`config.mk`:
```
export PLATFORM = ihp-sg13g2
export DESIGN_NAME = alu16
export DESIGN_NICKNAME = d
export VERILOG_FILES = /design/src/rtl/alu16_pkg.sv /design/src/rtl/alu16_addsub.sv /design/src/rtl/alu16.sv
export SDC_FILE = /design/constraint.sdc
export NUM_CORES = 1
export LEC_CHECK = 0
export BUFFER_PORTS_ARGS = -buffer_cell sg13g2_buf_2
export CAP_MARGIN = 20
export CORE_MARGIN = 20
export CORE_UTILIZATION = 60
export DETAILED_ROUTE_END_ITERATION = 7
export GPL_ROUTABILITY_DRIVEN = 0
export PLACE_DENSITY = 0.91
export SLEW_MARGIN = 20
export SYNTH_ARGS = -nofsm -noshare
export SYNTH_HDL_FRONTEND = slang
export SYNTH_SLANG_ARGS = --single-unit
```
`constraint.sdc`:
```
create_clock -name clk -period 3.1 [get_ports clk]
set_clock_uncertainty 0.1 [all_clocks]
set_input_delay 0.62 -clock clk [delete_from_list [all_inputs] [get_ports clk]]
set_output_delay 0.62 -clock clk [all_outputs]
set_load 0.02 [all_outputs]
```
`src/rtl/alu16_pkg.sv`:
```
// Shared opcode and width definitions for the alu16 datapath ALU.
// Status flags are enabled by defining ALU16_FLAGS_EN (see alu16.sv).
package alu16_pkg;

  localparam int ALU16_W = 16;

  typedef enum logic [1:0] {
    ALU16_ADD = 2'd0,
    ALU16_SUB = 2'd1,
    ALU16_AND = 2'd2,
    ALU16_OR  = 2'd3
  } alu16_op_e;

endpackage

```
`src/rtl/alu16_addsub.sv`:
```
// Combinational 17-bit adder/subtractor; subtraction inverts b and injects carry-in.
// Produces the 16-bit sum, carry-out (no-borrow when subtracting) and signed overflow.
module alu16_addsub
  import alu16_pkg::*;
(
  input  logic [ALU16_W-1:0] a,
  input  logic [ALU16_W-1:0] b,
  input  logic               sub,
  output logic [ALU16_W-1:0] sum,
  output logic               cout,
  output logic               ovf
);

  logic [ALU16_W-1:0] bEff;
  logic [ALU16_W:0]   fullSum;

  assign bEff    = sub ? ~b : b;
  assign fullSum = {1'b0, a} + {1'b0, bEff} + {{ALU16_W{1'b0}}, sub};
  assign sum     = fullSum[ALU16_W-1:0];
  assign cout    = fullSum[ALU16_W];

  // Overflow when both adder inputs share a sign that the sum does not.
  assign ovf = (a[ALU16_W-1] == bEff[ALU16_W-1]) && (sum[ALU16_W-1] != a[ALU16_W-1]);

endmodule

```
`src/rtl/alu16.sv`:
```
// Registered 16-bit ADD/SUB/AND/OR unit with one-cycle latency.
// Define ALU16_FLAGS_EN to build the carry/overflow/zero/negative flags; otherwise they tie to 0.
module alu16
  import alu16_pkg::*;
(
  input  logic               clk,
  input  logic               rst,
  input  logic [ALU16_W-1:0] in1,
  input  logic [ALU16_W-1:0] in2,
  input  logic [1:0]         sel,
  input  logic               in_valid,
  output logic [ALU16_W-1:0] out,
  output logic               out_valid,
  output logic               carry,
  output logic               overflow,
  output logic               zero,
  output logic               negative
);

  alu16_op_e          op;
  logic [ALU16_W-1:0] addSum;
  logic               addCout;
  logic               addOvf;
  logic [ALU16_W-1:0] outData_d;
  logic [ALU16_W-1:0] outData_q;
  logic               outValid_q;

  assign op = alu16_op_e'(sel);

  alu16_addsub uAddSub (
    .a    (in1),
    .b    (in2),
    .sub  (op == ALU16_SUB),
    .sum  (addSum),
    .cout (addCout),
    .ovf  (addOvf)
  );

  always_comb begin
    outData_d = addSum;
    case (op)
      ALU16_AND: outData_d = in1 & in2;
      ALU16_OR:  outData_d = in1 | in2;
      default:   outData_d = addSum;
    endcase
  end

  // Result holds while idle; out_valid pulses only for accepted operations.
  always_ff @(posedge clk) begin
    if (rst) begin
      outData_q  <= '0;
      outValid_q <= 1'b0;
    end else begin
      outValid_q <= in_valid;
      if (in_valid) begin
        outData_q <= outData_d;
      end
    end
  end

  assign out       = outData_q;
  assign out_valid = outValid_q;

`ifdef ALU16_FLAGS_EN
  logic isArith;
  logic carry_d;
  logic carry_q;
  logic ovf_d;
  logic ovf_q;

  assign isArith = (op == ALU16_ADD) || (op == ALU16_SUB);
  assign carry_d = isArith & addCout;
  assign ovf_d   = isArith & addOvf;

  always_ff @(posedge clk) begin
    if (rst) begin
      carry_q <= 1'b0;
      ovf_q   <= 1'b0;
    end else if (in_valid) begin
      carry_q <= carry_d;
      ovf_q   <= ovf_d;
    end
  end

  // zero and negative follow the registered result, so reset yields zero=1.
  assign carry    = carry_q;
  assign overflow = ovf_q;
  assign zero     = (outData_q == '0);
  assign negative = outData_q[ALU16_W-1];
`else
  logic unusedFlags;

  assign unusedFlags = addCout ^ addOvf;
  assign carry       = 1'b0;
  assign overflow    = 1'b0;
  assign zero        = 1'b0;
  assign negative    = 1'b0;
`endif

endmodule

```
==> results of run 1 <==
[metal layers]
layer	up-vias	share of wire [%]
Metal2	1630	50
Metal1	1897	-
Metal5	-	0.055
Metal4	2	6.1
Metal3	181	44
[worst min path at each step]
stage,start,to,slack (ns),cells past startpoint
after CTS,out[7],out[7],0.21,2
after floorplan,out[13],out[13],0.24,2
after global routing,out[7],out[7],0.23,2
final,out[7],out[7],0.20,2
after global placement,out[0],out[0],0.19,2
after detailed placement,out[7],out[7],0.19,2
[cell type report]
cell class,instances,share of cell area (%)
Multi-Input combinational cell,414,67.0
Timing Repair Buffer,102,13.7
Sequential cell,17,13.6
Tie cell,21,2.49
Inverter,20,1.78
Clock buffer,5,1.19
Clock inverter,3,0.267
[cells by family (layout without fill, tap and decap cells)]
family | count (synthesis) | after routing | share of synthesized area, %
flops | 17 | 17 | 15.0
simple gates | 213 | 213 | 33.3
buf+inv | 79 | 130 | 11.0
xor+xnor | 29 | 29 | 7.57
mux | 13 | 13 | 4.24
compound gates | 159 | 159 | 28.6
other cells | 2 | 21 | 0.261
[sequential cells by signal, summed over array words and instances (netlist names)]
name       cells
out_valid      1
out           16
[per-stage QoR]
step | area (um2) | power, W
finish | 6120 | 0.000786
global route | 6120 | 0.000833
CTS | 6120 | 0.000783
detailed placement | 6030 | 0.000669
global placement | 6030 | 0.000652
floorplan | 5700 | 0.000593
[worst register-to-register path: stages, from the launching register on]
cell and delay [ns]:
sg13g2_dfrbpq_1 0.19, sg13g2_mux2_1 0.10, sg13g2_and4_1 0.15
[power by group through the flow]
stage / registers [W] / logic (W) / clock network, W
3_3_place_gp: 0.000326 / 0.000327 / 0
3_5_place_dp: 0.000327 / 0.000342 / 0
2_1_floorplan: 0.000336 / 0.000258 / 0
4_1_cts: 0.000323 / 0.000343 / 0.000116
6_report: 0.000323 / 0.000350 / 0.000113
5_1_grt: 0.000324 / 0.000382 / 0.000127
[cell usage in the layout, fill, tap and decap left out, drive strengths merged]
| cell | n |
|---|---|
| inv | 23 |
| xnor2 | 22 |
| a21oi | 57 |
| or3 | 4 |
| xor2 | 7 |
| mux2 | 13 |
| nand3 | 22 |
| nor3 | 17 |
| buf | 107 |
| nor2b | 8 |
| and3 | 4 |
| dfrbpq | 17 |
| tielo | 4 |
| or2 | 5 |
| nand4 | 11 |
| a21o | 8 |
| nor2 | 46 |
| a221oi | 17 |
| tiehi | 17 |
| nor4 | 3 |
| o21ai | 70 |
| nand2 | 50 |
| nand2b | 15 |
| and2 | 21 |
| nand3b | 4 |
| a22oi | 7 |
| and4 | 3 |
==> results.txt, run 1 <==
- Class of the most critical hold timing path: reg2reg
* Y dimension of the die: ~140 um
- In the synthesized netlist the dominant register cell turns out to be sg13g2_dfrbpq_1.
- CP Capture Type: register
* Area growth from synthesis to layout: 10.1%
* Worst r2r src: out[14]
* Number of filler cells placed in the layout: slightly below 500
* Drt via density: 6.37
* Critical path depth in cells: 16
- Pin count of the biggest net entering global routing: 9
- The average instance in the mapped netlist occupies around 11 um2.
- Horizontal extent of the die: approximately 140 um
- Clock transition time at the flip-flop clock pins of the worst setup and hold paths: ~0.04 ns
* Crit path capture: out[15]
- Area of the mapped netlist: about 0.0056 mm2
- Most congested layer reported by global routing: Metal2
- Total inserted antenna cells: 0
* Total of cells resized after clock tree synthesis: 0
- Synthesis inferred 17 register bits.
* Critical path arrival: ~2.9 ns
* Final worst path period share: 94.7%
- Total via count in the routed design: around 3,700
- In this run the count of I/O pins placed on the die edge is 58.
* Starting density of the core: between 60% and 70%
- Slowest-stage cell, CP: sg13g2_a221oi_1
* Hold-fix buffer count after cts: 0
- Traced cell by cell, the critical path runs through buf_2 > nor2b_2 > buf_1 > xnor2_1 > and3_1 > a21oi_1 > a21o_1 > a221oi_1 > o21ai_1 > nand4_1 > buf_1 > nand3_1 > and3_1 > mux2_1 > nand2b_1 > nor4_1.
- Setup tns final: 0 ns
- Port buffer count: between 50 and 60
* Total wire length: 12,700 um
* Min Hold Slack: a little over 0.2 ns
- Number of optimization iterations in the first detailed-route pass: 4
- After synthesis, flip-flops and latches occupy 15.0% of the total area.
- Excluding fillers, the count of instances in the completed layout stands at ~580.
* Share of power burned in the clock network: 14.3%
* Detail Route Antenna Nets: 0
* Max Clk Rate: between 300 and 400 MHz
* Leading post-synthesis cells by cell area: sg13g2_dfrbpq_1 (15%), sg13g2_o21ai_1 (11%), sg13g2_a21oi_1 (8.8%)
- The number of global-route vias before repair was 3,436.
- The run finished with clean final reports.
* Number of core rows: 24
- Global Route Metal2 Usage: between 20 and 25%
* Max-fanout violation count: 0
- Internal power component: ~0.00052 W
- Summed over its instances, the top area cell type makes up between 10% and 20% of the synthesized netlist area.
- The number of pins with negative max-slew slack in the final report was 0.
- Counting tap cells, the placed design contains a total of around 570 instances.
- Standard cell core area: between 0.008 and 0.009 mm2
- Bufs and invs on worst path: 3
- The number of hold violations in the final report came to 0.
* Clock Tree Root: sg13g2_buf_4
- The first global-routing pass estimated slightly above 20,000 um of wire.
* Floorplan die area: 0.0186 mm2
- For the pin with the worst max-slew slack, the measured transition is ~0.33 ns.
- Among all cell types in the netlist, the one instantiated most often is sg13g2_o21ai_1.
- The cell count after synthesis came out at just over 500.
* Max-cap viol count: 0
- Once routing completed, OpenROAD measured the worst setup slack at 0.165 ns.
- In this run the worst path has a maximum fanout of 8.
* Starting DRC count in detailed routing: about 320
- For this run, the number of Yosys warnings is 1.
* Worst skew pair latency: roughly 0.18 ns
- Leading post-synthesis cells by instance count: sg13g2_o21ai_1 (70), sg13g2_a21oi_1 (54), sg13g2_buf_1 (53), sg13g2_nand2_1 (50), sg13g2_nor2_1 (46)
- Max IR drop VDD: 2.25 mV
- The flow inserted 0 tap cells.
- The worst register-to-register path ends at out[14].
- The setup check on the worst reg-to-reg path leaves a slack of roughly 2.5 ns.
* CTS H-tree depth: 2
* Total global routing overflow: 0
* Metal4 global-route usage: less than 1%
- After the last flow step, the layout net total stands at between 600 and 700.
* Crit path time final: between 2 and 3 ns
- Area of the multi-input gates: ~0.0041 mm2
- Antenna violations before repair: 0
- Share of power burned in combinational logic: ~45%
- Cts bufs inserted: 5
* Dpl hpwl: 10,600 um
- In the final layout, flip-flops and latches occupy about 830 um2.
- In the global route stage, overall resource usage came out at 9.32%.
- In this run the worst setup path begins at sel[0].
- The post-route netlist has between 10 and 15% of its cells at a drive strength greater than 1.
- DRC Markers: 0
- Routed length per instance: about 22 um
* Number of setup buffers added after CTS: 0
- Deepest clock path buffer count: 2
- Unrepaired setup endpoints after global routing: false
* Metal4 wire len: ~780 um
- OpenSTA, run right after detailed placement, puts the worst setup slack at 0.0283 ns.
- Measured in cells, the most critical reg-to-reg path has a length of 2.
- By startpoint and endpoint, the worst setup path is classified as in2reg.
- Detailed routing placed a total of ~5600 um of wire on Metal3.
- The analysis attributes to net switching a power of ~0.00027 W.
* Seq pwr share: between 40% and 50%
- TritonCTS built the clock tree.
- Sw Ratio: around 34%
- Leading area contributor after synthesis: sg13g2_dfrbpq_1
- Setup violations remaining at the end of the flow were counted as 0.
- Dominant delay contributor by cell family on the critical path: simple AND/OR/NAND/NOR gates
- Number of clock sinks: 17
- After synthesis, the netlist uses 33 different library cells.
* Wire length on Metal2: ~6300 um
- Cells fill 70.3% of the core in the end.
- Worst EP required: 3.04 ns
* CP startpoint kind: primary input
* Pwr dens: ~130 mW/mm2
- Relative slew slack: between 80 and 90%
- Maximum cell stage delay along the critical path: 0.31 ns
- In the global route stage, Metal3 resource usage came out at between 10 and 15%.
* Static Leakage: about 180 nW
Power figures use the tool's default switching activity.
==> run 2, diff against run 1 <==
==> constraint.sdc (replaced) <==
create_clock -name clk -period 2.9 [get_ports clk]
set_clock_uncertainty 0.1 [all_clocks]
set_input_delay 0.58 -clock clk [delete_from_list [all_inputs] [get_ports clk]]
set_output_delay 0.58 -clock clk [all_outputs]
set_load 0.02 [all_outputs]
==> run 2 against run 1 <==
  * Critical path depth rose by 1
  * Die area did not move
  * Worst hold slack got worse by 0.0017 ns
  * Critical endpoint is now out[12]
==> results.txt, run 2 (synthesis results as in run 1) <==
- Run status: complete, no violations
- The post-layout instance area was 0.00626 mm2 (+2.3%).
- The worst setup path is launched from a primary input.
- Number of cells in the design after placement: 582 (+1.4%)
* Cell-by-cell listing of the critical path: buf_2 > nor2b_2 > mux2_1 > a221oi_1 > buf_1 > buf_1 > a21o_1 > a21oi_1 > a221oi_1 > buf_2 > nand4_1 > and4_1 > a221oi_1 > and2_2 > mux2_1 > a21oi_2 > a21oi_2
* Post-route core utilization: 71.9% (+1.6 points)
* All-Layer GR Usage: 9.67% (+0.35 points)
* Drt via density: 6.34 (-0.54%)
- The largest stage delay on the critical path was 0.21 ns (-0.10 ns).
* Detail Route Antenna Nets: 0 (unchanged)
- The path length in cells of the critical path is 17 (+1).
- Pin count of the biggest net entering global routing: 9 (unchanged)
- The total power divided by cell area is 137 mW/mm2 (+6.6%).
* Vias in the first global route: 3,495 (+1.7%)
- Min Hold Slack: 0.202 ns (-0.00170 ns)
- DRC Markers: 0 (unchanged)
* Number of core rows: 24 (unchanged)
- STA classifies the critical path endpoint as a register.
- The setup slack of the worst register-to-register path is 2.24 ns (-0.21 ns).
- The number of levels the H-tree was split into was 2 (unchanged).
- The critical path buffer and inverter count was 4 (+1).
- Starting DRC count in detailed routing: 311 (-3.7%)
- The initial antenna violation count came to 0 (unchanged).
* Total inserted antenna cells: 0 (unchanged)
- The post-cts hold buffer count came to 0 (unchanged).
- The data required time of the worst path is 2.87 ns (-0.17 ns).
- The total of buffers placed on input and output ports is 53 (unchanged).
* Seq pwr share: 40.3% (-0.8 points)
- Total via count in the routed design: 3,785 (+2.0%)
* Crit path capture: out[12]
* Worst reg2reg path endpoint: out[15]
* Max-fanout violation count: 0 (unchanged)
- The later-pin clock latency in the skew report came to 0.18 ns (about the same).
- Internal power component: 0.000566 W (+8.8%)
- Share of power burned in combinational logic: 45.3% (+0.8 points)
- Path type of the worst setup path: in2reg
- Dividing the final minimum period by the clock period gives between 90% and 100%.
* Ratio of cells with drive above 1 in the final layout: 11.9% (+0.90 points)
* Cts bufs inserted: 5 (unchanged)
- Static Leakage: 177 nW (-4.1%)
* Max Clk Rate: about 360 MHz
- The switching power of the nets came to 0.000290 W (+9.4%).
- The worst supply voltage drop on vdd came to 1.79 mV (-21%).
- Worst setup path start: sel[0]
* Total wire length: 13,100 um (+2.8%)
- The clock tree buffer depth was 2 (unchanged).
- Floorplan die area: 0.0186 mm2 (unchanged)
* Dominant delay contributor by cell family on the critical path: compound AO/OA/AOI/OAI gates
- Most prevalent standard cell on the critical path: sg13g2_a221oi_1
- Y dimension of the die: 136 um (unchanged)
- Max-slew violation total from the final report: 0 (unchanged)
- The switching portion of total power is 33.9% (+0.13 points).
* Endpoints failing setup: 0 (unchanged)
- Worst r2r src: out[15]
* Number of optimization iterations in the first detailed-route pass: 4 (unchanged)
- Leaving out fill and tap cells, the most frequent cell in the layout is sg13g2_o21ai_1.
* Hold violation total from the final report: 0 (unchanged)
* Dpl hpwl: 10,800 um (+1.5%)
- Cell count of the worst reg-to-reg path: 2 (unchanged)
* Routed length per instance: 21.9 um (+0.24%)
- Standard cell core area: 0.00871 mm2 (unchanged)
* Post-route non-filler standard cell count: 597 (+2.6%)
- The clock period could shrink to roughly 2.8 ns.
- The sink count of the clock tree came to 17 (unchanged).
- Relative slew slack: 85.7% (-0.95 points)
- The number of max-cap violations came to 0 (unchanged).
- The flip-flop count of the largest register after layout came to 16 (unchanged).
* TritonCTS clock tree: done
- Total global routing overflow: 0 (unchanged)
* Most frequent cells in the layout: sg13g2_o21ai_1 (70), sg13g2_buf_2 (58), sg13g2_buf_1 (58), sg13g2_a21oi_1 (54), sg13g2_nand2_1 (50)
- Starting density of the core: 63.9% (unchanged)
* Slowest-stage cell, CP: sg13g2_a221oi_1
- In this run the worst hold path is classified as reg2reg.
- Area growth from synthesis to layout: 12.6%
* Total placed instance area: 0.00611 mm2 (+1.2%)
- Boundary Pins: 58 (unchanged)
- The count of nets after finishing came to 633 (+2.4%).
- The actual transition at the worst max-transition pin was 0.358 ns (+0.0239 ns).
- The global-route wire length before repair was 21,100 um (+4.2%).
- The arrival time of data at the critical path endpoint is 2.78 ns (-0.10 ns).
- Crit Path Max Fanout: 5 (-3)
* Tapcell Cnt: 0 (unchanged)
- Horizontal extent of the die: 136 um (unchanged)
- Clock Tree Root: sg13g2_buf_4
- The clock power share was 14.4% (about the same).
* Clock transition time at the flip-flop clock pins of the worst setup and hold paths: 0.04 ns (about the same)
==> run 2: what timing repair did <==
item / CTS / global route
setup buffers: 0 / 7
setup endpoints to repair: 0 / 3
gates resized for setup: 0 / 3
==> run 2: through the flow <==
stage | setup slack, ns | power [W] | TNS (ns)
after global placement | 0.0647 | 0.000703 | 0
after global routing | -0.0414 | 0.000905 | -0.122
after detailed placement | -0.0889 | 0.000721 | -0.238
after floorplan | 0.0983 | 0.000634 | 0
after CTS | 0.0993 | 0.000843 | 0
final | 0.0868 | 0.000856 | 0
==> run 2: layer usage <==
metal	wire length [um]	vias to the layer above	GRT usage (%)
Metal1	-	1929	-
Metal2	6490	1675	25.2
Metal3	5690	181	14.5
Metal4	914	0	0.335
Metal5	0	-	0
==> run 2: how the worst min path moves through the flow <==
| stage | slack (ns) | start | to | cells after the start |
|---|---|---|---|---|
| finish | 0.20 | out[7] | out[7] | 2 |
| global placement | 0.19 | out[13] | out[13] | 2 |
| global route | 0.23 | out[7] | out[7] | 2 |
| detailed placement | 0.19 | out[7] | out[7] | 2 |
| CTS | 0.20 | out[7] | out[7] | 2 |
| floorplan | 0.24 | out[13] | out[13] | 2 |
==> run 2: cell type report <==
cell class,count,area (um2)
flip-flops and latches,17,833
inverters,20,109
clock buffers,5,72.6
tie cells,21,152
fillers,479,2450
repair buffers,117,971
multi-input cells,414,4110
clock inverters,3,16.3
==> run 2: power groups by stage <==
| stage | Sequential [W] | Clock [W] | Combinational (W) |
|---|---|---|---|
| 6_report | 0.000345 | 0.000123 | 0.000388 |
| 5_1_grt | 0.000347 | 0.000134 | 0.000424 |
| 4_1_cts | 0.000346 | 0.000124 | 0.000373 |
| 3_5_place_dp | 0.000349 | 0 | 0.000372 |
| 3_3_place_gp | 0.000348 | 0 | 0.000355 |
| 2_1_floorplan | 0.000359 | 0 | 0.000276 |
==> run 2: tightest hold or removal path, cell delays in order (launching register included) <==
cell	delay, ns
sg13g2_dfrbpq_1	0.18
sg13g2_nand2_1	0.04
sg13g2_a21oi_1	0.05
